**src/rtl/mem_req_master_pkg.sv**
```systemverilog
// Shared definitions for the Memory request sequencer: state encodings and defaults.
package mem_req_master_pkg;

   // Word-index bits decoded by the data Memory.
   localparam int unsigned MRM_ADDR_W = 10;

   typedef enum logic [2:0] {
      MRM_IDLE      = 3'd0,
      MRM_RD        = 3'd1,
      MRM_WR_SETUP  = 3'd2,
      MRM_WR_STROBE = 3'd3,
      MRM_WR_HOLD   = 3'd4,
      MRM_RESP      = 3'd5
   } mrm_state_e;

   function automatic int unsigned mrm_max(input int unsigned a, input int unsigned b);
      return (a > b) ? a : b;
   endfunction

endpackage

```
**src/rtl/mem_req_master.sv**
```systemverilog
// Initiator-side sequencer for the asynchronous data Memory: one request in, one
// strobe sequence out with setup/hold around the strobe, one response back.
module mem_req_master
   import mem_req_master_pkg::*;
#(
   parameter int unsigned ADDR_W   = MRM_ADDR_W,
   parameter int unsigned RD_WAIT  = 1,
   parameter int unsigned WR_PULSE = 1
) (
   input  logic        clock,
   input  logic        reset,
   input  logic        req_valid,
   output logic        req_ready,
   input  logic        req_we,
   input  logic [31:0] req_addr,
   input  logic [31:0] req_wdata,
   output logic        rsp_valid,
   input  logic        rsp_ready,
   output logic [31:0] rsp_rdata,
   output logic        rsp_err,
   output logic        mem_ren,
   output logic        mem_wen,
   output logic [31:0] mem_addr,
   output logic [31:0] mem_din,
   input  logic [31:0] mem_dout
);

   localparam int unsigned CNT_W = $clog2(mrm_max(RD_WAIT, WR_PULSE)) + 1;

   if (RD_WAIT < 1 || WR_PULSE < 1) begin : g_param_check
      $error("mem_req_master: RD_WAIT and WR_PULSE must both be >= 1");
   end

   mrm_state_e       state_q, state_d;
   logic [CNT_W-1:0] cnt_q, cnt_d;
   logic             req_ready_q, req_ready_d;
   logic             rsp_valid_q, rsp_valid_d;
   logic             rsp_err_q, rsp_err_d;
   logic [31:0]      rsp_rdata_q, rsp_rdata_d;
   logic             mem_ren_q, mem_ren_d;
   logic             mem_wen_q, mem_wen_d;
   logic [31:0]      mem_addr_q, mem_addr_d;
   logic [31:0]      mem_din_q, mem_din_d;
   logic             addr_err;

   // Any set bit above the decoded word index means the Memory cannot be addressed.
   assign addr_err = |(req_addr >> ADDR_W);

   // Next-state and registered-output decode; every output is a flop.
   always_comb begin
      state_d     = state_q;
      cnt_d       = cnt_q;
      req_ready_d = req_ready_q;
      rsp_valid_d = rsp_valid_q;
      rsp_err_d   = rsp_err_q;
      rsp_rdata_d = rsp_rdata_q;
      mem_ren_d   = mem_ren_q;
      mem_wen_d   = mem_wen_q;
      mem_addr_d  = mem_addr_q;
      mem_din_d   = mem_din_q;

      unique case (state_q)
         MRM_IDLE: begin
            if (req_valid) begin
               req_ready_d = 1'b0;
               if (addr_err) begin
                  // No strobe and no change of mem_addr/mem_din for a rejected request.
                  state_d     = MRM_RESP;
                  rsp_valid_d = 1'b1;
                  rsp_err_d   = 1'b1;
                  rsp_rdata_d = '0;
               end else if (req_we) begin
                  state_d    = MRM_WR_SETUP;
                  mem_addr_d = req_addr;
                  mem_din_d  = req_wdata;
               end else begin
                  // mem_din deliberately left alone on reads.
                  state_d    = MRM_RD;
                  mem_addr_d = req_addr;
                  mem_ren_d  = 1'b1;
                  cnt_d      = CNT_W'(RD_WAIT - 1);
               end
            end
         end

         MRM_RD: begin
            if (cnt_q == '0) begin
               state_d     = MRM_RESP;
               mem_ren_d   = 1'b0;
               rsp_valid_d = 1'b1;
               rsp_err_d   = 1'b0;
               rsp_rdata_d = mem_dout;
            end else begin
               cnt_d = cnt_q - 1'b1;
            end
         end

         MRM_WR_SETUP: begin
            state_d   = MRM_WR_STROBE;
            mem_wen_d = 1'b1;
            cnt_d     = CNT_W'(WR_PULSE - 1);
         end

         MRM_WR_STROBE: begin
            if (cnt_q == '0) begin
               state_d   = MRM_WR_HOLD;
               mem_wen_d = 1'b0;
            end else begin
               cnt_d = cnt_q - 1'b1;
            end
         end

         MRM_WR_HOLD: begin
            state_d     = MRM_RESP;
            rsp_valid_d = 1'b1;
            rsp_err_d   = 1'b0;
            rsp_rdata_d = '0;
         end

         MRM_RESP: begin
            if (rsp_ready) begin
               state_d     = MRM_IDLE;
               rsp_valid_d = 1'b0;
               rsp_err_d   = 1'b0;
               req_ready_d = 1'b1;
            end
         end

         default: begin
            state_d     = MRM_IDLE;
            req_ready_d = 1'b1;
            rsp_valid_d = 1'b0;
            rsp_err_d   = 1'b0;
            mem_ren_d   = 1'b0;
            mem_wen_d   = 1'b0;
         end
      endcase
   end

   // State and output registers; reset drops the strobes without a clock edge.
   always_ff @(posedge clock or negedge reset) begin
      if (!reset) begin
         state_q     <= MRM_IDLE;
         cnt_q       <= '0;
         req_ready_q <= 1'b1;
         rsp_valid_q <= 1'b0;
         rsp_err_q   <= 1'b0;
         rsp_rdata_q <= '0;
         mem_ren_q   <= 1'b0;
         mem_wen_q   <= 1'b0;
         mem_addr_q  <= '0;
         mem_din_q   <= '0;
      end else begin
         state_q     <= state_d;
         cnt_q       <= cnt_d;
         req_ready_q <= req_ready_d;
         rsp_valid_q <= rsp_valid_d;
         rsp_err_q   <= rsp_err_d;
         rsp_rdata_q <= rsp_rdata_d;
         mem_ren_q   <= mem_ren_d;
         mem_wen_q   <= mem_wen_d;
         mem_addr_q  <= mem_addr_d;
         mem_din_q   <= mem_din_d;
      end
   end

   assign req_ready = req_ready_q;
   assign rsp_valid = rsp_valid_q;
   assign rsp_err   = rsp_err_q;
   assign rsp_rdata = rsp_rdata_q;
   assign mem_ren   = mem_ren_q;
   assign mem_wen   = mem_wen_q;
   assign mem_addr  = mem_addr_q;
   assign mem_din   = mem_din_q;

endmodule

```
**config.mk**
```make
export PLATFORM = ihp-sg13g2
export DESIGN_NAME = mem_req_master
export DESIGN_NICKNAME = d
export VERILOG_FILES = /design/src/rtl/mem_req_master_pkg.sv /design/src/rtl/mem_req_master.sv
export SDC_FILE = /design/constraint.sdc
export NUM_CORES = 1
export LEC_CHECK = 0
export CELL_PAD_IN_SITES_DETAIL_PLACEMENT = 1
export CELL_PAD_IN_SITES_GLOBAL_PLACEMENT = 2
export CORE_MARGIN = 25
export CORE_UTILIZATION = 41
export CTS_BUF_LIST = sg13g2_buf_4 sg13g2_buf_8
export DETAILED_ROUTE_END_ITERATION = 8
export DONT_BUFFER_PORTS = 1
export GPL_ROUTABILITY_DRIVEN = 0
export PLACE_DENSITY_LB_ADDON = 0.1
export SLEW_MARGIN = 25
export SYNTH_ARGS = -nofsm -noshare
export SYNTH_HDL_FRONTEND = slang
export SYNTH_SLANG_ARGS = --single-unit
```
**constraint.sdc**
```tcl
create_clock -name clock -period 2.2 [get_ports clock]
set_clock_uncertainty 0.2 [all_clocks]
set_input_delay 0.55 -clock clock [delete_from_list [all_inputs] [get_ports clock]]
set_output_delay 0.55 -clock clock [all_outputs]
set_load 0.01 [all_outputs]
```
# Word-level counts from Yosys, hierarchy flattened
# Index checks and enable logic that the tools add are counted.
op_classes:
  add_sub_neg: 1
  eq_ne: 12
  mux: 31
  bitwise: 5
  n_reduce_logical: 18
op_table:
  columns: ["op", "n"]
  rows:
  - ["$mux 32", 3]
  - ["$pmux 32 s3", 1]
  - ["$reduce_or 22->1", 1]
  - ["$pmux 3 s6", 1]
  - ["$reduce_and 4->1", 4]
  - ["$mux 3", 5]
  - ["$mux 1", 14]
  - ["$ne 2x2->1 const B", 7]
  - ["$pmux 1 s3", 4]
  - ["$reduce_or 4->1", 3]
  - ["$reduce_and 5->1", 2]
  - ["$eq 3x2->1 const B", 2]
  - ["$eq 3x3->1 const B", 2]
  - ["$reduce_and 3->1", 2]
  - ["$reduce_bool 3->1", 2]
  - ["$not 1->1", 5]
  - ["$pmux 1 s5", 1]
  - ["$pmux 1 s4", 1]
  - ["$reduce_or 2->1", 2]
  - ["$eq 3x1->1 const B", 1]
  - ["$logic_not 3->1", 1]
  - ["$mux 2", 1]
  - ["$reduce_and 2->1", 1]
  - ["$sub 1x1->1 const B", 1]
totals:
  register_bits: 105
  input_bits: 101
  out_inout_bits: 101

# Depth between registers and ports, before layout
# Gate-level depths: netlist of run 1.
depth:
  ltp_word: 4
  mapped_depth: 8
  depth_no_buf: 5

# Worst setup path after synthesis of run 1
# No wires, ideal clock.
synth_path:
  path_type: "input-to-reg"
  startpoint: "input port req_addr[30]"
  endpoint: "register mem_din_q[10], in the netlist mem_din[10]"
  arrival_ps: 1575
  path_slack_ps: 303
  stages: 5
  path_buffers: 1
  cell_sequence: "nor4_2 > nand3_1 > nor4_2 > buf_8 > mux2_1"
synth_between:
  elab_chain_len: 3
synth_lines:
  columns: ["element", "line", "rtl"]
  rows:
  - ["from (decl)", "mem_req_master.sv:15", "input logic [31:0] req_addr,"]
  - ["$reduce_or 22->1", "mem_req_master.sv:47", "assign addr_err = |(req_addr >> ADDR_W);"]
  - ["$not 1->1 (no source line)", null, null]
  - ["$reduce_and 4->1 (no source line)", null, null]
  - ["to (signal assigned)", "mem_req_master.sv:163", "mem_din_q <= mem_din_d;"]
  - ["to (decl)", "mem_req_master.sv:43", "logic [31:0] mem_din_q, mem_din_d;"]
# No other way between the ends.
# A chain may end at the register's enable or synchronous reset.

# Worst setup path after layout of run 1
layout_path:
  startpoint: "input port req_addr[11]"
  endpoint: "register mem_din_q[5], in the netlist mem_din[5]"
# Same word-level chain as after synthesis.

==> results of run 1 <==
==> synthesized netlist by cell type <==
library cell  number
nor2_1             7
mux2_2             3
nor4_1             3
and2_1            32
nand2_1            7
buf_1              6
nor3_1             1
nor2b_1           23
a22oi_1            4
nor3_2             2
dfrbpq_1         104
inv_1              8
nand2b_1           2
o21ai_1            9
a21oi_1            1
nand3_1            3
buf_2              4
nor4_2             3
a21o_1            33
or2_1              1
buf_4              2
nand2_2            1
mux2_1            40
buf_8              3
==> per-layer routing <==
metal   up-vias  wire, um
Metal1     1167         -
Metal4        0        20
Metal2     1120      8530
Metal3       10      8360
Metal5        -         0
==> kinds of logic (layout without fill, tap and decap cells) <==
group | after synthesis | count (layout) | synth area share [%]
DFF | 104 | 104 | 68.3
and+or+nand+nor | 85 | 85 | 10.8
AOI/OAI and AO/OA | 47 | 47 | 7.41
muxes | 43 | 43 | 10.5
buffers and inverters | 23 | 55 | 2.99
==> path summary, 6_finish.rpt <==
path,to,slack [ns],depth (start not counted)
hold / removal,mem_addr[31],0.11,1
setup / recovery,mem_din[5],0.52,6
hold reg to reg,mem_addr[31],0.11,1
max in group asynchronous,rsp_rdata[12],1.60,0
setup reg to reg,mem_din[5],0.58,6
min in group asynchronous,mem_addr[26],0.12,0
==> flip-flops by register name (all words and copies together) (netlist names) <==
signal and count:
mem_ren 1, rsp_valid 1, mem_din 32, mem_addr 32, rsp_rdata 32, mem_wen 1
state_q 3, req_ready 1, rsp_err 1
==> area by class of cell <==
cell class	instances	share of cell area, %
clock buffers	17	4.96
repair buffers	22	2.30
inverters	8	0.551
clock inverters	8	0.551
flip-flops and latches	104	64.5
multi-input cells	175	27.1
==> power groups by stage <==
stage               Clock, uW  Combinational, uW  Sequential (uW)
CTS                      1060                519             3310
detailed placement          0                515             3350
floorplan                   0                419             3220
global route             1120                581             3340
finish                   1020                506             3290
global placement            0                491             3350
==> per-stage QoR <==
step | hold slack [ns] | util (%) | instances | total power (uW)
2_1_floorplan | 0.0729 | - | 302 | 3640
3_3_place_gp | 0.0914 | 42.0 | 309 | 3840
3_5_place_dp | 0.104 | 42.0 | 309 | 3860
4_1_cts | 0.116 | 44.4 | 334 | 4890
5_1_grt | 0.0972 | 44.4 | 334 | 5040
6_report | 0.108 | 44.4 | 334 | 4820
==> layout by cell type, fill, tap and decap left out, drive strengths merged <==
cell type / netlist / routed
dfrbpq: 104 / 104
mux2: 43 / 43
buf: 15 / 39
a21o: 33 / 33
and2: 32 / 32
nor2b: 23 / 23
inv: 8 / 16
o21ai: 9 / 9
nand2: 8 / 8
nor2: 7 / 7
nor4: 6 / 6
a22oi: 4 / 4
nand3: 3 / 3
nor3: 3 / 3
nand2b: 2 / 2
a21oi: 1 / 1
or2: 1 / 1
==> critical path: stages <==
cell and delay (ns):
nor4_1 0.16, nand3_1 0.25, nor4_2 0.19, buf_8 0.14, buf_1 0.20, mux2_1 0.21
==> flow_summary.yaml, run 1 <==
run_status:
  status: "finished with violations"
  violations: "max-fanout violations"
setup_path:
  endpoint_kind: "flip-flop"
  worstReg2RegStart: "state_q[0]"
  crit_required_ns: 2.22
  startpoint: "req_addr[11]"
  path_class: "in -> reg"
  cp.arrival_ns: 1.70
  path_max_fanout: 8
  startpoint_type: "input port"
min_path:
  holdCritStartpoint: "mem_addr[31]"
  min_path_type: "reg -> reg"
clocking:
  clockBufferDepth: 2
  postCtsHoldBufs: 0
  post-cts-setup-buffers: 0
  clk_pin_slew_ns: 0.04
  cts_tree: "built"
  numCtsBuffers: 17
  cts_sinks: 104
  cts_resized: 0
  clkLatencyLatePin_ns: 0.33
  htreeDepth: 4
  cts_root_buffer: "buf_4"
drt:
  wl_per_cell_um: 50.6
  drc_errors: 0
  post_drt_via_cell_ratio: 6.88
  drt_pass1_iterations: 4
  drt_wl_total_um: 16900
  drtIter0Drc: 79
  ant_nets: 0
  vias: 2297
power:
  pwr_density_cell_nw_per_um2: 610
  combPwrFrac_pct: 10.5
  power_leakage_uw: 0.640
  intPower_uw: 3850
  p_sw_uw: 973
  ir_drop_mv: 6.02
  power_switching_share_pct: 20.2
  power.share.clock_pct: 21.3
  seq_power_share_pct: 68.3
logic_synthesis:
  synthesis.nets: 403
  yosysWarningCount: 1
  yosysSeqAreaShare_pct: 68.3
  yosysUniqueCellTypes: 24
  netlist_top_cells_area: "dfrbpq_1 68%, mux2_1 9.7%, a21o_1 5.6%, and2_1 3.9%, nor2b_1 2.8%"
  netlist.area_leader.share_pct: 68.3
  yosysTopAreaCell: "dfrbpq_1"
  synth_cells: 302
  syn-cell-area_sq_um: 7460
  synth.avg_cell_area_sq_um: 24.7
  synth_seq_cells: 104
timing:
  drv_fanout: 1
  relSlewSlack_pct: 89.4
  timing.setup.tns_ns: 0
  setup_ws_ns: 0.519
  rsz0062_at_grt: "no"
  hold_violations: 0
  clock.fmax_mhz: 595
  tightest_slew_ns: 0.265
  final-setup-viol-count: 0
  report.final.slew_viol_count: 0
  min_period_over_period_pct: 76.4
  period_minus_slack_ns: 1.68
global_route:
  antenna_found_initial: 0
  gr-total-overflow: 0
  grt_max_degree: 105
  metal3_usage_pct: 11.7
  metal4_usage_pct: 0
  metal2_usage_pct: 15.0
  grt_pass1_wl_um: 23500
  grt-busiest-layer: "Metal2"
  grtUsageTotal_pct: 6.60
  grt_pass1_vias: 2714
layout:
  final_nets: 429
  seqCellArea_sq_um: 5090
  syn_to_final_growth_pct: 5.86
  fillers: 1101
  diodes: 0
  multi_input_area_sq_um: 2140
  final_area_sq_um: 7900
  final_layout_size_suffix_gt1_share_pct: 8.98
floorplanning:
  core_area_sq_um: 17800
  ios: 202
  die_h_um: 185
  die_x_um: 185
  rows: 35
  initial_core_util_pct: 42.0
  n_tap_cell: 0
  die-area_sq_um: 34200
placed_design:
  dp.final_hpwl_um: 13500
  dpl_worst_slack_ns: 0.160
  port_buffers: 0
  placed_cell_area_sq_um: 7460
flow_run:
  maxCapViolations: 0
(Power assumes the default switching activity.)
==> run 2: changes to the inputs <==
==> constraint.sdc (replaced) <==
create_clock -name clock -period 1.69 [get_ports clock]
set_clock_uncertainty 0.2 [all_clocks]
set_input_delay 0.4225 -clock clock [delete_from_list [all_inputs] [get_ports clock]]
set_output_delay 0.4225 -clock clock [all_outputs]
set_load 0.01 [all_outputs]
==> flow_summary.yaml, run 2 (synthesis results as in run 1) <==
setup_path:
  crit_required_ns: 1.71
  cpMaxStageDelayCell: "buf_1"
  slowest_delay_ns: 0.20
  path_cells: "buf_1 -> nand2b_1 -> nor2_1 -> buf_1 -> buf_1 -> and2_1 -> a21o_1"
  worstReg2RegStart: "state_q[0]"
  cp_common_cell: "buf_1"
  r2r_end: "rsp_rdata[12]"
  r2r_cells: 7
  cp.arrival_ns: 1.45
  startpoint: "state_q[0]"
  endpoint_kind: "flip-flop"
  reg2reg_slack_ns: 0.26
  path_max_fanout: 8
  startpoint_type: "flip-flop"
  path_class: "reg -> reg"
layout:
  fin_cells: 388
  layout_common_cells: "104 x dfrbpq_1, 45 x dlygate4sd3_1, 40 x mux2_1"
  syn_to_final_growth_pct: 18.6
  final_common_cell: "dfrbpq_1"
  final_util_pct: 49.8
  final_area_sq_um: 8850
  final_layout_size_suffix_gt1_share_pct: 10.8
  final_nets: 483
  diodes: 0
timing:
  drv_fanout: 1
  holdWs_ns: -0.00103
  report.final.slew_viol_count: 0
  tightest_slew_ns: 0.193
  min_period_over_period_pct: 84.5
  rsz0062_at_grt: "no"
  period_minus_slack_ns: 1.43
  hold_violations: 2
  final-setup-viol-count: 0
  relSlewSlack_pct: 92.3
  clock.fmax_mhz: 700
floorplanning:
  die_x_um: 185
  n_tap_cell: 0
  ios: 202
  core_area_sq_um: 17800
  rows: 35
  die-area_sq_um: 34200
  initial_core_util_pct: 42.0
  die_h_um: 185
clocking:
  clkLatencyLatePin_ns: 0.33
  cts_root_buffer: "buf_4"
  cts_sinks: 104
  cts_tree: "built"
  numCtsBuffers: 17
  clockBufferDepth: 2
  clk_pin_slew_ns: 0.04
  htreeDepth: 4
  cts_resized: 0
drt:
  ant_nets: 0
  post_drt_via_cell_ratio: 6.48
  vias: 2516
  drtIter0Drc: 93
  wl_per_cell_um: 46.0
  drc_errors: 0
  drt_wl_total_um: 17900
  drt_pass1_iterations: 4
power:
  power_switching_share_pct: 20.0
  seq_power_share_pct: 65.6
  pwr_density_cell_nw_per_um2: 736
  intPower_uw: 5220
  combPwrFrac_pct: 14.1
  p_sw_uw: 1300
  ir_drop_mv: 5.51
  power_leakage_uw: 0.597
  finalPower_uw: 6520
  power.share.clock_pct: 20.4
global_route:
  antenna_found_initial: 0
  grt_pass1_vias: 2768
  grtUsageTotal_pct: 6.69
  grt_pass1_wl_um: 23900
  gr-total-overflow: 0
  grt_max_degree: 105
placed_design:
  port_buffers: 0
  place_inst: 318
  dp.final_hpwl_um: 13400
  placed_cell_area_sq_um: 7680
run_status:
  status: "finished with violations"
  violations: "negative hold slack, max-fanout violations"
flow_run:
  maxCapViolations: 0
min_path:
  min_path_type: "in -> async"
-- run 2: cell count changes in the layout (fill, tap and decap cells not counted), sizes merged --
| cell | before | now |
|---|---|---|
| buf | 39 | 48 |
| dlygate4sd3 | 0 | 45 |
-- run 2: per-layer routing --
metal	wire [um]	GRT usage (%)	part of all wire, %	vias up
Metal1	-	-	-	1277
Metal5	0	0	0	-
Metal2	9390	15.9	53	1227
Metal3	8360	11.3	47	12
Metal4	108	0	0.60	0
-- run 2: metrics by stage --
step	TNS [ns]	setup slack [ns]
floorplan	-2.29	-0.0793
global placement	-0.662	-0.0371
detailed placement	-1.15	-0.0670
CTS	0	0.229
global route	0	0.123
finish	0	0.262
-- run 2: power groups by stage --
| stage | clock network, uW | logic, uW | registers, uW |
|---|---|---|---|
| 3_5_place_dp | 0 | 871 | 4340 |
| 2_1_floorplan | 0 | 545 | 4190 |
| 4_1_cts | 1370 | 904 | 4300 |
| 6_report | 1330 | 917 | 4270 |
| 5_1_grt | 1460 | 1030 | 4330 |
| 3_3_place_gp | 0 | 849 | 4340 |
-- run 2: final cells by class --
type                    count  area, sq um
fillers                  1038         8930
flip-flops and latches    104         5090
multi-input cells         175         2140
repair buffers             76         1130
clock buffers              17          392
clock inverters             8         43.5
inverters                   8         43.5
-- run 2: timing repair --
action / CTS / global route
hold buffers: 22 / 23
endpoints found under the hold margin: 22 / 29
setup buffers: 0 / 0
-- run 2: how the worst max path moves through the flow --
| stage | slack, ns | cells after the start | endpoint |
|---|---|---|---|
| 6_report | 0.26 | 7 | rsp_rdata[12] |
| 5_1_grt | 0.12 | 7 | rsp_rdata[12] |
| 4_1_cts | 0.23 | 7 | rsp_rdata[3] |
| 3_5_place_dp | -0.07 | 7 | mem_din[17] |
| 3_3_place_gp | -0.04 | 7 | mem_din[20] |
| 2_1_floorplan | -0.08 | 5 | mem_din[10] |
-- run 2: critical path, delay by kind of cell, from the launching register on --
| kind | cells | cell delay, ns |
|---|---|---|
| buffers and inverters | 3 | 0.54 |
| and+or+nand+nor | 3 | 0.31 |
| DFF | 1 | 0.19 |
| AOI/OAI and AO/OA | 1 | 0.07 |
==> run 3: changes to the inputs <==
--- a/config.mk
+++ b/config.mk
@@ -8,7 +8,7 @@
 export CELL_PAD_IN_SITES_DETAIL_PLACEMENT = 1
 export CELL_PAD_IN_SITES_GLOBAL_PLACEMENT = 2
 export CORE_MARGIN = 25
-export CORE_UTILIZATION = 41
+export CORE_UTILIZATION = 37
 export CTS_BUF_LIST = sg13g2_buf_4 sg13g2_buf_8
 export DETAILED_ROUTE_END_ITERATION = 8
 export DONT_BUFFER_PORTS = 1
==> constraint.sdc (replaced) <==
create_clock -name clock -period 1.15 [get_ports clock]
set_clock_uncertainty 0.2 [all_clocks]
set_input_delay 0.2875 -clock clock [delete_from_list [all_inputs] [get_ports clock]]
set_output_delay 0.2875 -clock clock [all_outputs]
set_load 0.01 [all_outputs]
==> flow_summary.yaml, run 3 (synthesis results as in run 1) <==
power:
  power.share.clock_pct: 20.1
  intPower_uw: 7860
  seq_power_share_pct: 64.1
  power_leakage_uw: 0.679
  power_switching_share_pct: 20.2
  combPwrFrac_pct: 15.8
  ir_drop_mv: 9.42
  p_sw_uw: 1990
  pwr_density_cell_nw_per_um2: 1010
clocking:
  htreeDepth: 4
  cts_tree: "built"
  clkLatencyLatePin_ns: 0.23
  cts_root_buffer: "buf_8"
  clk_pin_slew_ns: 0.03
  numCtsBuffers: 17
  cts_sinks: 104
  clockBufferDepth: 2
timing:
  drv_fanout: 2
  period_minus_slack_ns: 1.28
  setup_ws_ns: -0.133
  relSlewSlack_pct: 88.3
  holdWs_ns: -0.0259
  final-setup-viol-count: 98
  timing.setup.tns_ns: -8.89
  clock.fmax_mhz: 780
  rsz0062_at_grt: "yes"
  report.final.slew_viol_count: 0
  hold_violations: 13
  min_period_over_period_pct: 112
  tightest_slew_ns: 0.293
floorplanning:
  die-area_sq_um: 36900
  core_area_sq_um: 19700
  die_x_um: 192
  n_tap_cell: 0
  ios: 202
  rows: 37
  die_h_um: 192
  initial_core_util_pct: 37.8
layout:
  layout_common_cells: "101 x dfrbpq_1, 60 x dlygate4sd3_1, 40 x mux2_1"
  final_area_sq_um: 9750
  syn_to_final_growth_pct: 30.7
  final_util_pct: 49.4
  final_layout_size_suffix_gt1_share_pct: 18.2
  diodes: 0
  fin_cells: 429
  final_common_cell: "dfrbpq_1"
  final_nets: 524
setup_path:
  path_class: "in -> reg"
  path_cells: "nor4_2 -> nand3_1 -> buf_4 -> nor4_2 -> buf_8 -> buf_16 -> mux2_2"
  cp_common_cell: "nor4_2"
  crit_required_ns: 1.06
  slowest_delay_ns: 0.17
  critical-path-top-delay-family: "simple AND/OR/NAND/NOR gates"
  path_max_fanout: 8
  endpoint_kind: "flip-flop"
  reg2reg_slack_ns: -0.13
  r2r_cells: 7
  worstReg2RegStart: "state_q[0]"
  path_buf_inv: 3
  startpoint_type: "input port"
  cpMaxStageDelayCell: "mux2_2"
  cp.arrival_ns: 1.19
  r2r_end: "mem_addr[9]"
  startpoint: "req_addr[27]"
drt:
  wl_metal2_um: 9920
  drtIter0Drc: 107
  dr_wl_metal4_um: 20
  drt_pass1_iterations: 4
  ant_nets: 0
  drc_errors: 0
  wl_per_cell_um: 43.0
  vias: 2672
  drt_wl_total_um: 18400
  post_drt_via_cell_ratio: 6.23
  dr_wl_metal3_um: 8500
global_route:
  gr-total-overflow: 0
  grt_pass1_wl_um: 25900
  grt_pass1_vias: 3018
  grtUsageTotal_pct: 6.64
  antenna_found_initial: 0
  grt_max_degree: 102
placed_design:
  place_inst: 325
  placed_cell_area_sq_um: 7870
  port_buffers: 0
  dp.final_hpwl_um: 13700
min_path:
  min_path_type: "in -> async"
flow_run:
  maxCapViolations: 0
run_status:
  violations: "negative hold slack, max-fanout violations, negative setup slack"
  status: "finished with violations"
==> run 3: changes by cell type in the layout (fill, tap and decap cells not counted), moves of 4 or more <==
cell,delta
buf_8,+10
dlygate4sd3_1,+15
nor2_2,+4
buf_1,+6
buf_16,+6
nor2_1,-4
buf_2,+6
==> run 3: routing by layer <==
metal | GRT usage (%) | vias to the layer above | share of wire (%)
Metal1 | - | 1360 | -
Metal3 | 10.9 | 2 | 46
Metal4 | 0 | 0 | 0.11
Metal2 | 16.3 | 1310 | 54
Metal5 | 0 | - | 0
==> run 3: worst max path at each step <==
| stage | cells past startpoint | to | slack, ns |
|---|---|---|---|
| detailed placement | 7 | mem_din[7] | -0.43 |
| CTS | 7 | mem_addr[9] | -0.14 |
| finish | 7 | mem_din[0] | -0.13 |
| global route | 7 | mem_addr[9] | -0.19 |
| global placement | 7 | mem_din[22] | -0.40 |
| floorplan | 5 | mem_din[10] | -0.48 |
==> run 3: cell type report <==
type | count | area (sq um)
inverters | 8 | 43.5
clock buffers | 17 | 401
flip-flops and latches | 104 | 5100
multi-input cells | 175 | 2220
clock inverters | 8 | 43.5
repair buffers | 117 | 1950
fillers | 1160 | 9980
==> run 3: repair_timing <==
action | CTS | global route
endpoints found under the hold margin | 53 | 19
pin swaps | 10 | 7
resized for setup | 16 | 24
hold buffers | 50 | 10
setup buffers | 16 | 5
setup endpoints to repair | 98 | 101
==> run 3: stage by stage <==
step           power (uW)  setup slack, ns
2_1_floorplan        6970           -0.484
5_1_grt             10300           -0.191
3_5_place_dp         7730           -0.434
3_3_place_gp         7680           -0.404
6_report             9850           -0.133
4_1_cts              9910           -0.144
==> run 3: power by group through the flow <==
stage	registers [uW]	logic [uW]	clock network, uW
after floorplan	6160	802	0
after global placement	6380	1290	0
after detailed placement	6380	1340	0
after CTS	6330	1510	2060
after global routing	6380	1730	2170
final	6310	1550	1980
